==> config.mk <==
export PLATFORM = asap7
export DESIGN_NAME = plantard_unscale
export DESIGN_NICKNAME = d
export VERILOG_FILES = /design/src/rtl/plantard_unscale.sv
export SDC_FILE = /design/constraint.sdc
export NUM_CORES = 1
export LEC_CHECK = 0
export BUFFER_PORTS_ARGS = -buffer_cell BUFx3_ASAP7_75t_R
export CAP_MARGIN = 20
export CORE_ASPECT_RATIO = 0.75
export CORE_MARGIN = 2
export CORE_UTILIZATION = 25
export CORNER = TC
export DETAILED_ROUTE_END_ITERATION = 12
export GPL_ROUTABILITY_DRIVEN = 0
export MAX_ROUTING_LAYER = M5
export SLEW_MARGIN = 5
export SYNTH_ARGS = -nofsm -noshare
export SYNTH_HDL_FRONTEND = slang
export SYNTH_SLANG_ARGS = --single-unit
==> constraint.sdc <==
# times in ps, capacitances in fF
create_clock -name clk -period 700 [get_ports clk]
set_input_delay 105 -clock clk [delete_from_list [all_inputs] [get_ports clk]]
set_output_delay 105 -clock clk [all_outputs]
set_load 3 [all_outputs]
==> src/rtl/plantard_unscale.sv <==
// Streaming (a * K) mod Q multiplier built on Plantard reduction, with valid/ready flow control and polynomial framing.
// Optional build macro PLANTARD_UNSCALE_OUT_REG_EN adds a register after the final r==Q correction.
module plantard_unscale #(
    parameter int data_width = 12,
    parameter int Q          = 3329,
    parameter int K          = 1441,
    parameter int N          = 256
) (
    input  logic                  clk,
    input  logic                  rst,
    input  logic [data_width-1:0] in_data,
    input  logic                  in_valid,
    input  logic                  in_last,
    output logic                  in_ready,
    output logic [data_width-1:0] out_data,
    output logic                  out_valid,
    output logic                  out_last,
    input  logic                  out_ready,
    output logic                  frame_err
);

    localparam int L  = 13;              // Plantard half-width; 2L = 26
    localparam int PW = data_width + L;  // product width (25)
    localparam int SW = PW + L;          // shifted-sum width (38)
    localparam int MW = 2 * L;           // width of m + Q (26)
    localparam int CW = $clog2(N);

    // PK = ((K * -2^2L) mod Q) * Q^-1 mod 2^2L, evaluated at elaboration.
    function automatic logic [2*L-1:0] plantard_const(input int unsigned q, input int unsigned k);
        longint unsigned qq, kk, mask, r2, kneg, inv, pk;
        qq   = {32'd0, q};
        kk   = {32'd0, k};
        mask = (64'd1 << (2 * L)) - 64'd1;
        r2   = (64'd1 << (2 * L)) % qq;
        kneg = (qq - ((kk * r2) % qq)) % qq;
        // Newton iteration for Q^-1 mod 2^2L: an odd q is its own inverse mod 8,
        // and each step doubles the number of correct low bits.
        inv = qq;
        for (int i = 0; i < 5; i++) begin
            inv = (inv * (64'd2 - qq * inv)) & mask;
        end
        pk = (kneg * inv) & mask;
        return pk[2*L-1:0];
    endfunction

    localparam logic [2*L-1:0] PK = plantard_const(Q, K);

    if (K < 0 || K >= Q) begin : g_bad_k
        $error("plantard_unscale: K must satisfy 0 <= K < Q");
    end
    if (Q % 2 == 0 || Q >= (1 << L) || Q >= (1 << data_width)) begin : g_bad_q
        $error("plantard_unscale: Q must be odd and fit in both L and data_width bits");
    end
    if (data_width + L > MW) begin : g_bad_width
        $error("plantard_unscale: data_width too wide for the 2L-bit reduction");
    end

    // Global advance: the whole pipe moves only when the output slot frees up.
    logic adv;
    logic take;
    assign adv      = out_ready | ~out_valid;
    assign in_ready = adv;
    assign take     = in_valid & adv;

    logic [data_width-1:0] s0_a;
    logic                  s0_valid, s0_last;
    logic [PW-1:0]         s1_pl, s1_ph;
    logic                  s1_valid, s1_last;
    logic [L-1:0]          s2_t;
    logic                  s2_valid, s2_last;
    logic [PW-1:0]         s3_m;
    logic                  s3_valid, s3_last;
    logic [L-1:0]          s4_r;
    logic                  s4_valid, s4_last;

    logic [SW-1:0] s2_sum;
    logic [MW-1:0] s4_mq;
    logic [L-1:0]  corr;

    assign s2_sum = {s1_ph, {L{1'b0}}} + SW'(s1_pl);
    assign s4_mq  = MW'(s3_m) + MW'(Q);
    assign corr   = (s4_r == L'(Q)) ? '0 : s4_r;

    logic unused_bits;
    assign unused_bits = ^{s2_sum[L-1:0], s2_sum[SW-1:2*L], s4_mq[L-1:0], corr[L-1:data_width]};

    always_ff @(posedge clk or posedge rst) begin
        if (rst) begin
            // NOTE: data registers are reset as well as valids, so out_data reads 0 during reset.
            s0_a     <= '0;
            s0_valid <= 1'b0;
            s0_last  <= 1'b0;
            s1_pl    <= '0;
            s1_ph    <= '0;
            s1_valid <= 1'b0;
            s1_last  <= 1'b0;
            s2_t     <= '0;
            s2_valid <= 1'b0;
            s2_last  <= 1'b0;
            s3_m     <= '0;
            s3_valid <= 1'b0;
            s3_last  <= 1'b0;
            s4_r     <= '0;
            s4_valid <= 1'b0;
            s4_last  <= 1'b0;
        end else if (adv) begin
            // NOTE: non-blocking so every stage samples its predecessor's pre-edge value.
            s0_a     <= in_data;
            s0_valid <= in_valid;
            s0_last  <= in_valid & in_last;

            s1_pl    <= PW'(s0_a) * PW'(PK[L-1:0]);
            s1_ph    <= PW'(s0_a) * PW'(PK[2*L-1:L]);
            s1_valid <= s0_valid;
            s1_last  <= s0_last;

            s2_t     <= s2_sum[2*L-1:L];
            s2_valid <= s1_valid;
            s2_last  <= s1_last;

            s3_m     <= PW'(s2_t) * PW'(Q);
            s3_valid <= s2_valid;
            s3_last  <= s2_last;

            s4_r     <= s4_mq[2*L-1:L];
            s4_valid <= s3_valid;
            s4_last  <= s3_last;
        end
    end

`ifdef PLANTARD_UNSCALE_OUT_REG_EN
    logic [data_width-1:0] s5_data;
    logic                  s5_valid, s5_last;

    always_ff @(posedge clk or posedge rst) begin
        if (rst) begin
            s5_data  <= '0;
            s5_valid <= 1'b0;
            s5_last  <= 1'b0;
        end else if (adv) begin
            s5_data  <= corr[data_width-1:0];
            s5_valid <= s4_valid;
            s5_last  <= s4_last;
        end
    end

    assign out_data  = s5_data;
    assign out_valid = s5_valid;
    assign out_last  = s5_last;
`else
    assign out_data  = corr[data_width-1:0];
    assign out_valid = s4_valid;
    assign out_last  = s4_last;
`endif

    // Framing: a frame ends on in_last or after N coefficients; the two must coincide.
    logic [CW-1:0] cnt;
    logic          at_end;
    assign at_end = (cnt == CW'(N - 1));

    always_ff @(posedge clk or posedge rst) begin
        if (rst) begin
            cnt       <= '0;
            frame_err <= 1'b0;
        end else if (take) begin
            cnt <= (in_last || at_end) ? '0 : cnt + 1'b1;
            if (in_last != at_end) begin
                frame_err <= 1'b1;
            end
        end
    end

endmodule
==> asap7_excerpts/config.mk <==
# Excerpt of asap7/config.mk
# The design's config.mk overrides what is set with ?=.
export DONT_USE_CELLS          = *x1p*_ASAP7* *xp*_ASAP7*
export DONT_USE_CELLS          += SDF* ICG*
export MIN_ROUTING_LAYER       ?= M2
export MIN_CLK_ROUTING_LAYER   ?= M4
export MAX_ROUTING_LAYER       ?= M7
==> asap7_excerpts/tech.lef <==
# Excerpt of asap7/lef/asap7_tech_1x_201209.lef
LAYER M2
  TYPE ROUTING ;
  DIRECTION HORIZONTAL ;
  WIDTH 0.018 ;
  PITCH 0.045 0.036 ;
END M2
LAYER M3
  TYPE ROUTING ;
  DIRECTION VERTICAL ;
  PITCH 0.036 ;
  WIDTH 0.018 ;
END M3
LAYER M4
  TYPE ROUTING ;
  DIRECTION HORIZONTAL ;
  PITCH 0.048 ;
  WIDTH 0.024 ;
END M4
LAYER M5
  TYPE ROUTING ;
  DIRECTION VERTICAL ;
  PITCH 0.048 ;
  WIDTH 0.024 ;
END M5
LAYER M6
  TYPE ROUTING ;
  DIRECTION HORIZONTAL ;
  PITCH 0.064 ;
  WIDTH 0.032 ;
END M6
LAYER M7
  TYPE ROUTING ;
  DIRECTION VERTICAL ;
  PITCH 0.064 ;
  WIDTH 0.032 ;
  TYPE ROUTING ;
  DIRECTION VERTICAL ;
END M7
# Excerpt of asap7/lef/asap7sc7p5t_28_R_1x_220121a.lef
SITE asap7sc7p5t
  CLASS CORE ;
  SIZE 0.054 BY 0.270 ;
END asap7sc7p5t
==> asap7_excerpts/setRC.tcl <==
# Excerpt of asap7/setRC.tcl
# kohm/um and fF/um, for estimates until the routed wires are extracted.
set_layer_rc -layer M2 -resistance 4.62311E-02 -capacitance 1.84542E-01
set_layer_rc -layer M3 -resistance 3.63251E-02 -capacitance 1.53955E-01
set_layer_rc -layer M4 -resistance 2.03083E-02 -capacitance 1.89434E-01
set_layer_rc -layer M5 -resistance 1.93005E-02 -capacitance 1.71593E-01
set_layer_rc -layer M6 -resistance 1.18619E-02 -capacitance 1.76146E-01
set_layer_rc -layer M7 -resistance 1.25311E-02 -capacitance 1.47030E-01
set_wire_rc -signal -resistance 3.23151E-02 -capacitance 1.73323E-01
set_wire_rc -clock -resistance 5.13971E-02 -capacitance 1.44549E-01
==> asap7_excerpts/cells.lib <==
/* Parts of the Liberty data used for synthesis and timing (excerpt, values as in the source). It
   holds, for a selection of cell families, the type with the most total area after synthesis (run
   1). It also covers part of the worst setup path after synthesis (run 1). Some of that path's arcs
   have their delay table, with only the index points near the path's slews and loads. Of an arc's
   conditions, only those that set its delay on the path are kept. The other tables are samples, cut
   to their first index points. All files have the units and conditions of the first. Everything
   else is left out. */
/* asap7/lib/NLDM/asap7sc7p5t_AO_RVT_TT_nldm_211120.lib.gz */
library (asap7sc7p5t_AO_RVT_TT_nldm_211120) {
  delay_model : table_lookup;
  capacitive_load_unit (1,ff);
  leakage_power_unit : "1pW";
  time_unit : "1ps";
  voltage_unit : "1V";
  nom_temperature : 25;
  nom_voltage : 0.7;
  operating_conditions (PVT_0P7V_25C) {
    process : 1;
    temperature : 25;
    voltage : 0.7;
  }
  cell (AO21x1_ASAP7_75t_R) {
    area : 0.08748;
    leakage_power () {
      value : 121.333;
    }
    pin (Y) {
      direction : output;
      function : "(A1 * A2) + (B)";
    }
    pin (A1) {
      direction : input;
      capacitance : 0.556025;
      rise_capacitance : 0.556025;
      fall_capacitance : 0.547479;
    }
    pin (A2) {
      direction : input;
      capacitance : 0.57002;
      rise_capacitance : 0.57002;
      fall_capacitance : 0.56961;
    }
    pin (B) {
      direction : input;
      capacitance : 0.570737;
      rise_capacitance : 0.56451;
      fall_capacitance : 0.570737;
    }
  }
}
/* asap7/lib/NLDM/asap7sc7p5t_INVBUF_RVT_TT_nldm_220122.lib.gz */
library (asap7sc7p5t_INVBUF_RVT_TT_nldm_211120) {
  lu_table_template (delay_template_7x7_x1) {
    variable_1 : input_net_transition;
    variable_2 : total_output_net_capacitance;
  }
  cell (BUFx2_ASAP7_75t_R) {
    area : 0.0729;
    pin (Y) {
      direction : output;
      function : "A";
      timing () {
        related_pin : "A";
        timing_sense : positive_unate;
        timing_type : combinational;
        cell_rise (delay_template_7x7_x1) {
          index_1 ("40, 80");
          index_2 ("2.88, 5.76, 11.52");
          values ( \
            "31.04, 37.1229, 48.6769", \
            "38.488, 44.615, 56.2311" \
          );
        }
      }
    }
    pin (A) {
      direction : input;
      capacitance : 0.534279;
      rise_capacitance : 0.534279;
      fall_capacitance : 0.53423;
    }
  }
  cell (INVx1_ASAP7_75t_R) {
    area : 0.04374;
    pin (Y) {
      direction : output;
      function : "!A";
      timing () {
        related_pin : "A";
        timing_sense : negative_unate;
        timing_type : combinational;
        cell_rise (delay_template_7x7_x1) {
          index_1 ("20, 40, 80, 160");
          index_2 ("1.44, 2.88, 5.76");
          values ( \
            "15.2686, 21.1646, 32.4575", \
            "20.6986, 28.2361, 39.9619", \
            "28.1233, 38.7407, 54.3196", \
            "38.3047, 53.061, 74.7708" \
          );
        }
      }
    }
    pin (A) {
      direction : input;
      capacitance : 0.619928;
      rise_capacitance : 0.619928;
      fall_capacitance : 0.619647;
    }
  }
}
/* asap7/lib/NLDM/asap7sc7p5t_OA_RVT_TT_nldm_211120.lib.gz */
library (asap7sc7p5t_OA_RVT_TT_nldm_211120) {
  lu_table_template (delay_template_7x7_x1) {
    variable_1 : input_net_transition;
    variable_2 : total_output_net_capacitance;
  }
  cell (OA21x2_ASAP7_75t_R) {
    area : 0.10206;
    pin (Y) {
      direction : output;
      function : "(A1 * B) + (A2 * B)";
      timing () {
        related_pin : "A2";
        timing_sense : positive_unate;
        timing_type : combinational;
        cell_rise (delay_template_7x7_x1) {
          index_1 ("5, 10");
          index_2 ("1.44, 2.88");
          values ( \
            "20.4887, 24.1613", \
            "21.9589, 25.6327" \
          );
        }
      }
    }
    pin (A1) {
      direction : input;
      capacitance : 0.554684;
      rise_capacitance : 0.547145;
      fall_capacitance : 0.554684;
    }
    pin (A2) {
      direction : input;
      capacitance : 0.584891;
      rise_capacitance : 0.583924;
      fall_capacitance : 0.584891;
    }
    pin (B) {
      direction : input;
      capacitance : 0.572654;
      rise_capacitance : 0.572654;
      fall_capacitance : 0.565111;
    }
  }
}
/* asap7/lib/NLDM/asap7sc7p5t_SEQ_RVT_TT_nldm_220123.lib */
library (asap7sc7p5t_SEQ_RVT_TT_nldm_220123) {
  lu_table_template (delay_template_7x7) {
    variable_1 : input_net_transition;
    variable_2 : total_output_net_capacitance;
  }
  power_lut_template (passive_power_template_7x1) {
    variable_1 : input_transition_time;
  }
  cell (DFFASRHQNx1_ASAP7_75t_R) {
    area : 0.37908;
    leakage_power () {
      value : 288.555;
    }
    pin (QN) {
      direction : output;
      function : "IQN";
      timing () {
        related_pin : "CLK";
        timing_sense : non_unate;
        timing_type : rising_edge;
        cell_rise (delay_template_7x7) {
          index_1 ("5, 10");
          index_2 ("2.88, 5.76, 11.52, 23.04");
          values ( \
            "65.0016, 79.1087, 103.387, 149.391", \
            "66.7304, 80.8384, 105.117, 151.12" \
          );
        }
      }
    }
    pin (CLK) {
      direction : input;
      capacitance : 0.462899;
      rise_capacitance : 0.462899;
      fall_capacitance : 0.461096;
      internal_power () {
        when : "(!D * !RESETN * !SETN * !QN)";
        rise_power (passive_power_template_7x1) {
          index_1 ("5, 10");
          values ( \
            "0.267014, 0.264108" \
          );
        }
      }
    }
    pin (D) {
      direction : input;
      capacitance : 0.561679;
      rise_capacitance : 0.561679;
      fall_capacitance : 0.558755;
    }
    pin (RESETN) {
      direction : input;
      capacitance : 0.73979;
      rise_capacitance : 0.73979;
      fall_capacitance : 0.737324;
    }
    pin (SETN) {
      direction : input;
      capacitance : 1.07945;
      rise_capacitance : 1.07724;
      fall_capacitance : 1.07945;
    }
    ff (IQN,IQNN) {
      clear : "!SETN";
      clocked_on : "CLK";
      next_state : "!D";
      preset : "!RESETN";
    }
  }
}
/* asap7/lib/NLDM/asap7sc7p5t_SIMPLE_RVT_TT_nldm_211120.lib.gz */
library (asap7sc7p5t_SIMPLE_RVT_TT_nldm_211120) {
  lu_table_template (delay_template_7x7_x1) {
    variable_1 : input_net_transition;
    variable_2 : total_output_net_capacitance;
  }
  power_lut_template (power_template_7x7_x1) {
    variable_1 : input_transition_time;
    variable_2 : total_output_net_capacitance;
  }
  cell (AND2x2_ASAP7_75t_R) {
    area : 0.08748;
    leakage_power () {
      value : 149.786;
    }
    pin (Y) {
      direction : output;
      function : "(A * B)";
    }
    pin (A) {
      direction : input;
      capacitance : 0.483326;
      rise_capacitance : 0.483326;
      fall_capacitance : 0.470103;
    }
    pin (B) {
      direction : input;
      capacitance : 0.526322;
      rise_capacitance : 0.526025;
      fall_capacitance : 0.526322;
    }
  }
  cell (FAx1_ASAP7_75t_R) {
    area : 0.20412;
    leakage_power () {
      value : 212.189;
    }
    pin (CON) {
      direction : output;
      function : "(!A * !B) + (!A * !CI) + (!B * !CI)";
      timing () {
        related_pin : "B";
        timing_sense : negative_unate;
        timing_type : combinational;
        when : "(A * !CI)";
        cell_fall (delay_template_7x7_x1) {
          index_1 ("20, 40, 80");
          index_2 ("0.72, 1.44, 2.88");
          values ( \
            "20.4718, 24.7767, 33.1976", \
            "26.1427, 31.0518, 39.6323", \
            "34.0301, 40.6195, 51.7009" \
          );
        }
      }
    }
    pin (SN) {
      direction : output;
      function : "(A * B * !CI) + (A * !B * CI) + (!A * B * CI) + (!A * !B * !CI)";
    }
    pin (A) {
      direction : input;
      capacitance : 1.82696;
      rise_capacitance : 1.82329;
      fall_capacitance : 1.82696;
    }
    pin (B) {
      direction : input;
      capacitance : 1.99671;
      rise_capacitance : 1.99586;
      fall_capacitance : 1.99671;
    }
    pin (CI) {
      direction : input;
      capacitance : 1.49446;
      rise_capacitance : 1.4923;
      fall_capacitance : 1.49446;
    }
  }
  cell (XNOR2x2_ASAP7_75t_R) {
    area : 0.16038;
    leakage_power () {
      value : 236.537;
    }
    pin (Y) {
      direction : output;
      function : "(A * B) + (!A * !B)";
      timing () {
        related_pin : "B";
        timing_sense : negative_unate;
        timing_type : combinational;
        when : "!A";
        cell_fall (delay_template_7x7_x1) {
          index_1 ("10, 20, 40");
          index_2 ("1.44, 2.88");
          values ( \
            "35.6131, 39.2336", \
            "38.2382, 41.883", \
            "42.1618, 45.8018" \
          );
        }
      }
      internal_power () {
        related_pin : "B";
        when : "!A";
        rise_power (power_template_7x7_x1) {
          index_1 ("5, 10, 20");
          index_2 ("1.44, 2.88");
          values ( \
            "0.489691, 0.497529", \
            "0.485732, 0.493245", \
            "0.479902, 0.487415" \
          );
        }
      }
    }
    pin (A) {
      direction : input;
      capacitance : 0.972655;
      rise_capacitance : 0.968393;
      fall_capacitance : 0.972655;
    }
    pin (B) {
      direction : input;
      capacitance : 0.940348;
      rise_capacitance : 0.940348;
      fall_capacitance : 0.83577;
    }
  }
}
* After elaboration in Yosys (flattened, before gate mapping)
Index checks and enable logic that the tools add are counted.
Storage, ports and cells: bits in registers 112, word-level logic and storage cells 35, output and inout port bits 16
Cells by class: muxes and demuxes 2, $mul 3, reductions and logical operators 2, eq/ne operators 3, $add $sub $neg 3, bitwise gates (word level) 4
Operator list (number):
- $add 25x12->26 const B | 1
- $add 26x19->26 | 1
- $mul 13x12->25 const B | 1
- $mul 12x6->18 const B | 1
- $eq 13x12->1 const B | 1
- $mul 12x11->12 const B | 1
- $mux 12 | 1
- $add 8x1->8 const B | 1
- $eq 8x8->1 const B | 1
- $mux 8 | 1
- $and 1x1->1 | 2
- $reduce_and 2->1 | 1
- $logic_or 1x1->1 | 1
- $ne 1x1->1 | 1
- $not 1->1 | 1
- $or 1x1->1 | 1

* Longest topological paths before layout
Gate-level depths: netlist (run 1).
depth after elaboration 4, gate-level depth with buffers 18

* Worst setup path before layout (run 1)
No wires, ideal clock.
path type register -> register, from register s0_a[5], to register s1_ph[12], clock period less this slack 662.4 ps, required time 681.2 ps, slack 37.6 ps, cell stages (with the launch flop) 18, path buffers 1, library setup time 18.8 ps, arrival 643.6 ps, cells stage by stage DFFASRHQNx1 > BUFx2 > INVx1 > FAx1 > INVx1 > XNOR2x2 > FAx1 > INVx1 > FAx1 > INVx1 > FAx1 > XNOR2x2 > XNOR2x2 > XNOR2x2 > XNOR2x2 > XNOR2x2 > XNOR2x2 > OA21x2
Between the ends: longest elaborated chain between the ends 1
Ends and longest elaborated chain:
- start, declared | RTL line 65 | logic [data_width-1:0] s0_a;
- start signal, assigned | RTL line 108 | s0_a <= in_data;
- $mul 12x11->12 | RTL line 113 | s1_ph <= PW'(s0_a) * PW'(PK[2*L-1:L]);
- end signal, assigned | RTL line 113
- end, declared | RTL line 67 | logic [PW-1:0] s1_pl, s1_ph;
Every way passes these cells. A chain may end at the register's enable or synchronous reset.

* Final worst setup path (run 1)
from register s0_a[4], to register s1_ph[12]
Same word-level chain as after synthesis.

* Use of the excerpt's cells after synthesis (run 1)
Cells by type:
- DFFASRHQNx1 | number 100, area 37.908 sq um
- XNOR2x2 | number 87, area 13.953 sq um
- FAx1 | number 51, area 10.410 sq um
- AO21x1 | number 76, area 6.648 sq um
- AND2x2 | number 73, area 6.386 sq um
- OA21x2 | number 45, area 4.593 sq um
- BUFx2 | number 55, area 4.010 sq um
- INVx1 | number 88, area 3.849 sq um
- types not in the excerpt (34) | number 487, area 54.602 sq um
- all cells | number 1062, area 142.359 sq um

* Cell delays on the worst setup path before layout (run 1)
No wires, ideal clock.
Launch: path type register -> register, launch clock arrival 0.0 ps
Arc by arc:
- DFFASRHQNx1 | arc CLK->QN, transitions rise->rise, input slew 0.0 ps, fanout 4, load capacitance 6.18 fF, cell delay 79.1 ps, arrival at the output 79.1 ps
- BUFx2 | arc A->Y, transitions rise->rise, input slew 66.7 ps, fanout 9, load capacitance 7.29 fF, cell delay 45.2 ps, arrival at the output 124.3 ps
- INVx1 | arc A->Y, transitions rise->fall, input slew 36.6 ps, fanout 3, load capacitance 2.97 fF, cell delay 23.8 ps, arrival at the output 148.2 ps
- FAx1 | arc CI->CON, transitions fall->rise, input slew 27.5 ps, fanout 2, load capacitance 2.43 fF, cell delay 39.3 ps, arrival at the output 187.5 ps
- FAx1 | arc CON->SN, transitions rise->fall, input slew 65.4 ps, fanout 2, load capacitance 1.59 fF, cell delay 28.9 ps, arrival at the output 216.4 ps
- INVx1 | arc A->Y, transitions fall->rise, input slew 48.0 ps, fanout 3, load capacitance 2.44 fF, cell delay 27.9 ps, arrival at the output 244.2 ps
- XNOR2x2 | arc A->Y, transitions rise->fall, input slew 32.8 ps, fanout 1, load capacitance 1.49 fF, cell delay 41.7 ps, arrival at the output 285.9 ps
- FAx1 | arc CI->CON, transitions fall->rise, input slew 12.3 ps, fanout 1, load capacitance 0.84 fF, cell delay 21.7 ps, arrival at the output 307.7 ps
- FAx1 | arc CON->SN, transitions rise->fall, input slew 45.7 ps, fanout 1, load capacitance 0.62 fF, cell delay 18.4 ps, arrival at the output 326.0 ps
- INVx1 | arc A->Y, transitions fall->rise, input slew 29.7 ps, fanout 1, load capacitance 2.00 fF, cell delay 20.5 ps, arrival at the output 346.5 ps
- FAx1 | arc B->CON, transitions rise->fall, input slew 24.7 ps, fanout 1, load capacitance 0.84 fF, cell delay 22.5 ps, arrival at the output 369.0 ps
- FAx1 | arc CON->SN, transitions fall->rise, input slew 26.2 ps, fanout 1, load capacitance 0.62 fF, cell delay 17.5 ps, arrival at the output 386.5 ps
- INVx1 | arc A->Y, transitions rise->fall, input slew 33.8 ps, fanout 1, load capacitance 1.49 fF, cell delay 16.7 ps, arrival at the output 403.2 ps
- FAx1 | arc CI->CON, transitions fall->rise, input slew 18.2 ps, fanout 1, load capacitance 0.97 fF, cell delay 24.6 ps, arrival at the output 427.7 ps
- XNOR2x2 | arc A->Y, transitions rise->fall, input slew 42.2 ps, fanout 1, load capacitance 0.84 fF, cell delay 42.0 ps, arrival at the output 469.8 ps
- XNOR2x2 | arc B->Y, transitions fall->rise, input slew 10.2 ps, fanout 1, load capacitance 0.94 fF, cell delay 28.7 ps, arrival at the output 498.4 ps
- XNOR2x2 | arc B->Y, transitions rise->fall, input slew 10.4 ps, fanout 1, load capacitance 0.84 fF, cell delay 34.2 ps, arrival at the output 532.6 ps
- XNOR2x2 | arc B->Y, transitions fall->rise, input slew 10.0 ps, fanout 1, load capacitance 0.94 fF, cell delay 28.6 ps, arrival at the output 561.2 ps
- XNOR2x2 | arc B->Y, transitions rise->fall, input slew 10.4 ps, fanout 1, load capacitance 0.97 fF, cell delay 34.6 ps, arrival at the output 595.8 ps
- XNOR2x2 | arc A->Y, transitions fall->rise, input slew 10.4 ps, fanout 1, load capacitance 0.58 fF, cell delay 28.4 ps, arrival at the output 624.2 ps
- OA21x2 | arc A2->Y, transitions rise->rise, input slew 8.9 ps, fanout 1, load capacitance 0.56 fF, cell delay 19.4 ps, arrival at the output 643.6 ps
At the end point: arrival 643.6 ps, required time 681.2 ps, slack 37.6 ps

==> results by group, run 1 <==
Clock network
  • Post-CTS Setup Inserts: 0
  • CTS H-Tree Depth: 3
  • Hold Buf Count CTS: 0
  • Clock tree buffer depth: 2
  • CTS sink count: 100
  • Clock buffer count from CTS: 9
  • CTS Root Buffer Type: BUFx8
  • Reg clk slew, reported paths: 21 ps
  • Post-CTS Resized: 0
  • Worst skew pair latency: 60 ps
  • CTS tree: built

Floorplanning
  • Die W: between 30 and 40 um
  • Starting Density: 25.6%
  • Die Ht: 24.7 um
  • Core Area: 557 sq um
  • Std cell rows: 75
  • Die area: 778 sq um
  • I/O pins: 33

Route
  • WL M3: 1210 um
  • Routed wire length per instance: 1.97 um
  • DRC viols: 0
  • M4 WL: 164 um
  • Number of DRC markers in iteration 0: about 240
  • DRT antenna net count: 0
  • First-pass DRT Iterations: 4
  • Highest metal layer with signal wires: M5
  • DR vias: 9,343
  • M2 WL: 1270 um
  • Via/cell ratio: 6.89
  • WL final: 2680 um

Setup path
  • Critical Path Sink Type: register
  • CP max FO: 14
  • Slowest cell on the critical path: FAx1
  • Worst setup path class: reg -> reg
  • Worst path arrival time: 691 ps
  • Delay of the slowest critical-path stage: 112 ps
  • CP Launch Type: register
  • Most used cell, CP: XNOR2x2
  • Cells along the critical path: BUFx3, FAx1, NAND2x1, FAx1, INVx1, FAx1, INVx1, FAx1, XNOR2x2, XNOR2x2, XNOR2x2, XNOR2x2, XNOR2x2, XNOR2x2, OA21x2
  • CP required: 740 ps

Cells and area
  • Fill cells: about 2.4k
  • Share of post-route cells with drive strength above 1: 37.0%
  • Final Util: 28.0%
  • Design Area, Final: 156 sq um
  • Nets: 1,232
  • Synth-to-Final Area Change: 9.39%
  • # diodes: 0
  • Area of the multi-input gates: around 95 sq um
  • Reg area: 37.9 sq um

STA
  • Final period demand of the worst path: ~650 ps
  • Fin crit share: 93.1%
  • Max Clock Freq: between 1500 and 2000 MHz
  • Setup WS post-layout: ~48 ps
  • Clk_skew: 5.45 ps
  • Setup TNS: 0 ps
  • Max_slew headroom: about 27%
  • Final Hold Viols: 0
  • Slew Limit Fails: 0
  • Slew @ Worst Pin: 233 ps
  • RSZ-0062 raised after global routing: no
  • Setup-failing EPs final: 0

GRT
  • Global route overflow: 0
  • Global-route wire length before repair: 4340 um
  • Vias in the first global route: 8,526
  • Largest net degree at the start of global routing: 98
  • Total global routing track utilization: 5.40%

Placement
  • Detailed Place HPWL: 1990 um
  • I/O Buffers: 32
  • Placement Setup Slack: 54.3 ps
  • Placed cell area: ~150 sq um

Synth
  • Sequential share of the synthesized area: 26.6%
  • Yosys warning count: 1
  • Cell variety after synth: 42
  • Register bit total from synthesis: 100
  • Syn Inst Count: between 1k and 1.5k
  • Synthesized cell area: around 140 sq um
  • Dominant synthesized flop cell: DFFASRHQNx1
  • Avg Cell Area, Syn: 0.134 sq um
  • Ys async rst share: 100%

Status
  • Status: finished, final reports clean

Min path
  • Worst Hold Class: reg -> reg

Flow run
  • Max-cap violations: 0
==> synth_stat cells, types with 22 or more instances <==
master | count | area share, %
DFFASRHQNx1 | 100 | 27
INVx1 | 88 | 2.7
XNOR2x2 | 87 | 9.8
AO21x1 | 76 | 4.7
AND2x2 | 73 | 4.5
NAND2x1 | 60 | 3.7
BUFx2 | 55 | 2.8
NOR2x1 | 52 | 3.2
FAx1 | 51 | 7.3
OR3x1 | 49 | 3.0
XOR2x2 | 49 | 5.5
OA21x2 | 45 | 3.2
AND3x1 | 38 | 2.3
OR2x2 | 37 | 2.3
OAI21x1 | 26 | 2.1
MAJx2 | 22 | 2.0
==> cells by family after synthesis <==
| family | Yosys count | share of synthesized area (%) |
|---|---|---|
| buffers and inverters | 161 | 6.55 |
| xor gates and xnor gates | 138 | 15.6 |
| and+or+nand+nor | 357 | 22.9 |
| adders and majority gates | 73 | 9.34 |
| DFF | 100 | 26.6 |
| AOI/OAI and AO/OA | 232 | 19.0 |
| other | 1 | 0.0307 |
==> critical path, delay by kind of cell, from the launching register on <==
kind                     cells  cell delay, ps
adder cells (fa/ha/maj)      4             230
flip-flops                   1              62
AO/OA/AOI/OAI                1              20
XOR/XNOR                     6             197
AND/OR/NAND/NOR              1              40
buffers and inverters        3              79
==> final timing paths <==
check / slack, ps / cells past startpoint / startpoint / end
setup reg to reg: 48 / 15 / s0_a[4] / s1_ph[12]
setup / recovery: 48 / 15 / s0_a[4] / s1_ph[12]
hold / removal: 54 / 1 / s3_valid / out_valid
max in group asynchronous: 489 / 3 / rst / s0_a[8]
hold reg to reg: 54 / 1 / s3_valid / out_valid
min in group asynchronous: 71 / 2 / rst / s3_m[0]
==> per-stage QoR <==
stage	hold WS [ps]	instances
after floorplan	53.2	1161
after global placement	54.5	1341
after detailed placement	55.2	1341
after CTS	54.7	1357
after global routing	55.7	1357
final	53.9	1357
==> layer usage <==
metal  vias to the layer above  track usage, %
M7                           -               -
M6                           0               -
M2                        5470            11.1
M5                           0           0.634
M4                          27            1.07
M3                         303            7.45
M1                        3543               -
==> sequential cells by signal, indices dropped and copies added (netlist names) <==
name	count
s0_last	1
out_last	1
s1_ph	11
s3_m	25
s1_last	1
s1_valid	1
s2_t	13
s0_a	12
s2_valid	1
s0_valid	1
s1_pl	7
out_valid	1
cnt	8
s2_last	1
s4_r	13
s3_last	1
s3_valid	1
frame_err	1
==> cells in the final DEF, fill, tap and decap left out, drive strengths merged, types with 9 or more instances in the layout <==
cell type / count
AND2: 73
AND3: 38
AND4: 10
AO21: 76
AO221: 9
AOI21: 18
AOI211: 9
BUF: 70
DFFASRHQN: 100
FA: 51
INV: 95
MAJ: 22
NAND2: 60
NOR2: 52
OA21: 45
OA211: 18
OA31: 10
OAI21: 26
OR2: 37
OR3: 49
OR4: 21
TIEHI: 100
XNOR2: 89
XOR2: 49
==> final cells by class <==
class / instances / share of cell area [%]
Clock inverter: 6 / 0.983
Multi-Input combinational cell: 800 / 61.1
Sequential cell: 100 / 24.3
Clock buffer: 10 / 1.14
Tap cell: 188 / 3.52
Tie cell: 100 / 2.81
Inverter: 93 / 2.71
Timing Repair Buffer: 60 / 3.45
Power of run 1 is left out: the tool's default activity adds up to more than one toggle a clock period on the data nets, which glitch-free logic cannot reach.
==> run 2, diff against run 1 <==
--- a/config.mk
+++ b/config.mk
@@ -8,7 +8,6 @@
 export BUFFER_PORTS_ARGS = -buffer_cell BUFx3_ASAP7_75t_R
 export CAP_MARGIN = 20
 export CORE_ASPECT_RATIO = 0.75
-export CORE_MARGIN = 2
 export CORE_UTILIZATION = 25
 export CORNER = TC
 export DETAILED_ROUTE_END_ITERATION = 12
==> run 2 against run 1 <==
  * Via count up 1.5%
  * Die area down 14%
  * Highest routed layer unchanged
  * Critical path depth unchanged
==> results by group, run 2 (same netlist as run 1, synthesis figures left out) <==
Status
  • Status: finished, final reports clean

Min path
  • Hold depth: 1 (unchanged)
  • Worst Hold Class: reg -> reg
  • HP Start: s3_valid
  • Hold EP: out_valid

Setup path
  • Worst path arrival time: 688 ps (-3 ps)
  • Crit path buffers/inverters: 3 (unchanged)
  • Slowest cell on the critical path: FAx1
  • RR Startpoint: s0_a[4]
  • R2r endpoint: s1_ph[12]
  • Delay of the slowest critical-path stage: 111 ps (-2 ps)
  • Worst setup path class: reg -> reg
  • CP required: 741 ps (about the same)
  • Critical Path Sink Type: register
  • Worst Reg-to-Reg Cells: 15 (unchanged)
  • CP max FO: 14 (unchanged)
  • FF-to-FF setup slack: 52 ps (+4 ps)
  • Crit path max-delay family: adder cells
  • Critical Path Source: s0_a[4]
  • CP Launch Type: register
  • Cells along the critical path: BUFx3, FAx1, NAND2x1, FAx1, INVx1, FAx1, INVx1, FAx1, XNOR2x2, XNOR2x2, XNOR2x2, XNOR2x2, XNOR2x2, XNOR2x2, OA21x2
  • Most used cell, CP: XNOR2x2

STA
  • Final period demand of the worst path: 648 ps (-4.10 ps)
  • Setup-failing EPs final: 0 (unchanged)
  • Final Hold Viols: 0 (unchanged)
  • Slew @ Worst Pin: 283 ps (+50.1 ps)
  • Clk_skew: 4.36 ps (-1.08 ps)
  • RSZ-0062 raised after global routing: no
  • Setup TNS: 0 ps (unchanged)
  • Slew Limit Fails: 0 (unchanged)
  • Max Clock Freq: 1540 MHz (+0.63%)
  • Fin crit share: 92.5% (-0.59 points)
  • Max_slew headroom: 11.6% (-16 points)

Floorplanning
  • I/O pins: 33 (unchanged)
  • Starting Density: 25.2% (-0.34 points)
  • Std cell rows: 76 (+1.3%)
  • Die area: 670 sq um (-14%)
  • Core Area: 564 sq um (+1.3%)
  • Die Ht: 22.7 um (-8.1%)
  • Die W: 29.6 um (-6.3%)

Route
  • Via/cell ratio: 6.96 (+1.1%)
  • DRT antenna net count: 0 (unchanged)
  • First-pass DRT Iterations: 4 (unchanged)
  • WL final: 2680 um (+0.30%)
  • Number of DRC markers in iteration 0: 233 (-4.5%)
  • Routed wire length per instance: 1.97 um (about the same)
  • M4 WL: 167 um (+1.8%)
  • DRC viols: 0 (unchanged)
  • WL M3: 1250 um (+3.9%)
  • M2 WL: 1230 um (-3.1%)
  • DR vias: 9,483 (+1.5%)

GRT
  • Global route overflow: 0 (unchanged)
  • Global-route wire length before repair: 4370 um (+0.71%)
  • Largest net degree at the start of global routing: 98 (unchanged)
  • Vias in the first global route: 8,532 (+0.070%)
  • Total global routing track utilization: 6.50% (+1.1 points)

Clock network
  • Clock tree buffer depth: 2 (unchanged)
  • CTS tree: built
  • Reg clk slew, reported paths: 21 ps (about the same)
  • Post-CTS Resized: 0 (unchanged)
  • CTS H-Tree Depth: 3 (unchanged)
  • Hold Buf Count CTS: 0 (unchanged)
  • Clock buffer count from CTS: 9 (unchanged)
  • Worst skew pair latency: 60 ps (about the same)
  • CTS Root Buffer Type: BUFx8
  • Post-CTS Setup Inserts: 0 (unchanged)
  • CTS sink count: 100 (unchanged)

Cells and area
  • Share of post-route cells with drive strength above 1: 37.1% (+0.11 points)
  • Fill cells: 2,486 (+2.6%)
  • # diodes: 0 (unchanged)
  • Most frequent cells in the layout: DFFASRHQNx1, TIEHIx1, XNOR2x2
  • Largest Register: s3_m
  • Synth-to-Final Area Change: 9.32% (about the same)
  • Nets: 1,234 (+0.16%)
  • Max FFs per register: 25 (unchanged)
  • Biggest regs: s3_m (25), s2_t (13), s4_r (13)

Flow run
  • Max-cap violations: 0 (unchanged)

Placement
  • I/O Buffers: 32 (unchanged)
  • Detailed Place HPWL: 2000 um (+0.27%)
run 2: cell count changes in the layout (fill, tap and decap cells not counted), sizes merged:
cell and change:
CKINVDC -2, BUF +2, INV +2
run 2: area by class of cell:
type / count / area [sq um] / share of cell area [%]
clock buffers: 10 / 1.78 / 1.14
clock inverters: 6 / 1.17 / 0.749
inverters: 93 / 4.21 / 2.71
multi-input cells: 800 / 95.1 / 61.1
flip-flops and latches: 100 / 37.9 / 24.4
well taps: 191 / 5.57 / 3.58
tie cells: 100 / 4.37 / 2.81
repair buffers: 62 / 5.54 / 3.56
run 2: worst register-to-register path, stage delays in order (launching register included):
cell	delay (ps)
DFFASRHQNx1	61
BUFx3	40
FAx1	111
NAND2x1	42
FAx1	48
INVx1	22
FAx1	43
INVx1	18
FAx1	26
XNOR2x2	42
XNOR2x2	29
XNOR2x2	35
XNOR2x2	29
XNOR2x2	35
XNOR2x2	29
OA21x2	20
run 2: worst max-delay path by stage:
stage | to | slack, ps | depth (start not counted)
3_3_place_gp | s1_ph[12] | 66 | 15
2_1_floorplan | s1_ph[12] | 38 | 17
6_report | s1_ph[12] | 52 | 15
3_5_place_dp | s1_ph[12] | 55 | 12
4_1_cts | s1_ph[12] | 52 | 15
5_1_grt | s1_ph[12] | 19 | 15
run 2: routing by layer:
metal	global-route usage [%]	vias to the layer above	share of wire (%)
M1	-	3547	-
M2	13.2	5548	46
M3	9.27	360	47
M4	1.11	28	6.2
M5	0.770	0	1.0
M6	-	0	0
M7	-	-	0
run 2: metrics by stage:
step           cells  instance area [sq um]  setup slack (ps)  util (%)  hold WS, ps
2_1_floorplan   1161                    147              37.6         -         53.2
3_3_place_gp    1346                    153              65.9      27.1         55.0
3_5_place_dp    1346                    153              55.0      27.1         54.4
4_1_cts         1362                    156              52.0      27.6         54.0
5_1_grt         1362                    156              18.6      27.6         55.7
6_report        1362                    156              52.4      27.6         52.7
Power of run 2 is left out for the same reason.
==> run 3, diff against run 2 <==
--- a/config.mk
+++ b/config.mk
@@ -13,6 +13,7 @@
 export DETAILED_ROUTE_END_ITERATION = 12
 export GPL_ROUTABILITY_DRIVEN = 0
 export MAX_ROUTING_LAYER = M5
+export PLACE_DENSITY = 0.39
 export SLEW_MARGIN = 5
 export SYNTH_ARGS = -nofsm -noshare
 export SYNTH_HDL_FRONTEND = slang
==> run 3 against run 2 <==
  * Clock skew is 0.31 ps higher
  * Cell count about the same
  * Critical endpoint unchanged
  * Setup slack improved by 4.0 ps
  * Register-to-register slack gained 4 ps
  * Largest cell class unchanged
  * Utilization hardly changed
  * Hold slack worse by 8.0 ps
==> results by group, run 3 (same netlist as run 1, synthesis figures left out) <==
Route
  • First-pass DRT Iterations: 5 (+1)
  • Routed wire length per instance: 2.24 um (+14%)
  • DRC viols: 0 (unchanged)
  • Number of DRC markers in iteration 0: 246 (+5.6%)
  • WL final: 3050 um (+14%)
  • DR vias: 9,360 (-1.3%)
  • DRT antenna net count: 0 (unchanged)
  • Via/cell ratio: 6.88 (-1.2%)

Clock network
  • CTS sink count: 100 (unchanged)
  • Clock buffer count from CTS: 9 (unchanged)
  • CTS H-Tree Depth: 3 (unchanged)
  • Worst skew pair latency: 61 ps (+2 ps)
  • Clock tree buffer depth: 2 (unchanged)
  • Post-CTS Setup Inserts: 0 (unchanged)
  • Post-CTS Resized: 0 (unchanged)
  • Hold Buf Count CTS: 0 (unchanged)
  • CTS tree: built
  • Reg clk slew, reported paths: 22 ps (about the same)
  • CTS Root Buffer Type: BUFx8

Placement
  • Detailed Place HPWL: 2280 um (+14%)
  • I/O Buffers: 32 (unchanged)

STA
  • Slew @ Worst Pin: 217 ps (-66.0 ps)
  • Fin crit share: 92.0% (-0.56 points)
  • Setup TNS: 0 ps (unchanged)
  • RSZ-0062 raised after global routing: no
  • Slew Limit Fails: 0 (unchanged)
  • Max_slew headroom: 32.2% (+21 points)
  • Clk_skew: 4.68 ps (+0.314 ps)
  • Setup-failing EPs final: 0 (unchanged)
  • Max Clock Freq: 1550 MHz (+0.61%)
  • Final Hold Viols: 0 (unchanged)
  • Final period demand of the worst path: 644 ps (-3.95 ps)

Cells and area
  • Most frequent cells in the layout: DFFASRHQNx1, TIEHIx1, XNOR2x2
  • Biggest regs: s3_m (25), s2_t (13), s4_r (13)
  • # diodes: 0 (unchanged)
  • Largest Register: s3_m
  • Fill cells: 2,710 (+9.0%)
  • Synth-to-Final Area Change: 9.46%
  • Share of post-route cells with drive strength above 1: 37.1% (-0.054 points)
  • Max FFs per register: 25 (unchanged)
  • Nets: 1,233 (-0.081%)

Floorplanning
  • Die area: 670 sq um (unchanged)
  • Std cell rows: 76 (unchanged)
  • Die W: 29.6 um (unchanged)
  • Core Area: 564 sq um (unchanged)
  • Starting Density: 25.2% (unchanged)
  • Die Ht: 22.7 um (unchanged)
  • I/O pins: 33 (unchanged)

GRT
  • Total global routing track utilization: 7.34% (+0.84 points)
  • Global-route wire length before repair: 4760 um (+8.9%)
  • Largest net degree at the start of global routing: 94 (-4.1%)
  • Global route overflow: 0 (unchanged)
  • Vias in the first global route: 8,489 (-0.50%)

Setup path
  • Worst path arrival time: 687 ps (about the same)
  • FF-to-FF setup slack: 56 ps (+4 ps)
  • R2r endpoint: s1_ph[12]
  • Critical Path Sink Type: register
  • Worst setup path class: reg -> reg
  • RR Startpoint: s0_a[4]
  • Worst Reg-to-Reg Cells: 15 (unchanged)
  • CP Launch Type: register
  • CP required: 744 ps (+3 ps)
  • CP max FO: 14 (unchanged)

Flow run
  • Max-cap violations: 0 (unchanged)

Status
  • Status: finished, final reports clean

Min path
  • Worst Hold Class: in -> async
## run 3: changes by cell type in the layout (fill, tap and decap cells not counted), sizes merged
cell | before | now
BUF | 72 | 70
CKINVDC | 2 | 4
INV | 97 | 96
## run 3: worst max-delay path by stage
stage,start,to,slack (ps),cells past startpoint
floorplan,s0_a[5],s1_ph[12],38,17
global placement,s0_a[4],s1_ph[12],59,15
detailed placement,s0_a[4],s1_ph[12],55,15
CTS,s0_a[4],s1_ph[12],53,15
global route,s0_a[4],s1_ph[12],25,15
finish,s0_a[4],s1_ph[12],56,15
## run 3: metrics by stage
stage / util, % / worst slack [ps] / hold WS, ps / std cells / instance area, sq um
2_1_floorplan: - / 37.6 / 53.2 / 1161 / 147
3_3_place_gp: 27.1 / 59.4 / 54.0 / 1345 / 153
3_5_place_dp: 27.1 / 55.4 / 55.3 / 1345 / 153
4_1_cts: 27.6 / 52.8 / 41.2 / 1361 / 156
5_1_grt: 27.6 / 25.1 / 41.9 / 1361 / 156
6_report: 27.6 / 56.3 / 44.7 / 1361 / 156
## run 3: critical path: stages, from the launching register on
cell and delay [ps]:
DFFASRHQNx1 60, BUFx3 40, FAx1 108, NAND2x1 39, FAx1 52, INVx1 22, FAx1 43, INVx1 17
FAx1 25, XNOR2x2 42, XNOR2x2 29, XNOR2x2 34, XNOR2x2 29, XNOR2x2 35, XNOR2x2 29, OA21x2 19
## run 3: layer usage
layer | routed length, um | global-route usage (%) | up-vias
M3 | 1310 | 9.74 | 271
M6 | 0 | - | 0
M2 | 1560 | 15.4 | 5510
M5 | 32 | 0.873 | 0
M4 | 153 | 1.64 | 32
M1 | - | - | 3547
M7 | 0 | - | -
## run 3: final cells by class
type                    count  area (sq um)  share of cell area (%)
flip-flops and latches    100          37.9                    24.3
clock buffers               9          1.57                    1.01
tie cells                 100          4.37                    2.81
repair buffers             61          5.51                    3.54
clock inverters             7          1.60                    1.03
inverters                  93          4.21                    2.70
multi-input cells         800          95.1                    61.0
well taps                 191          5.57                    3.57
Power of run 3 is left out for the same reason.
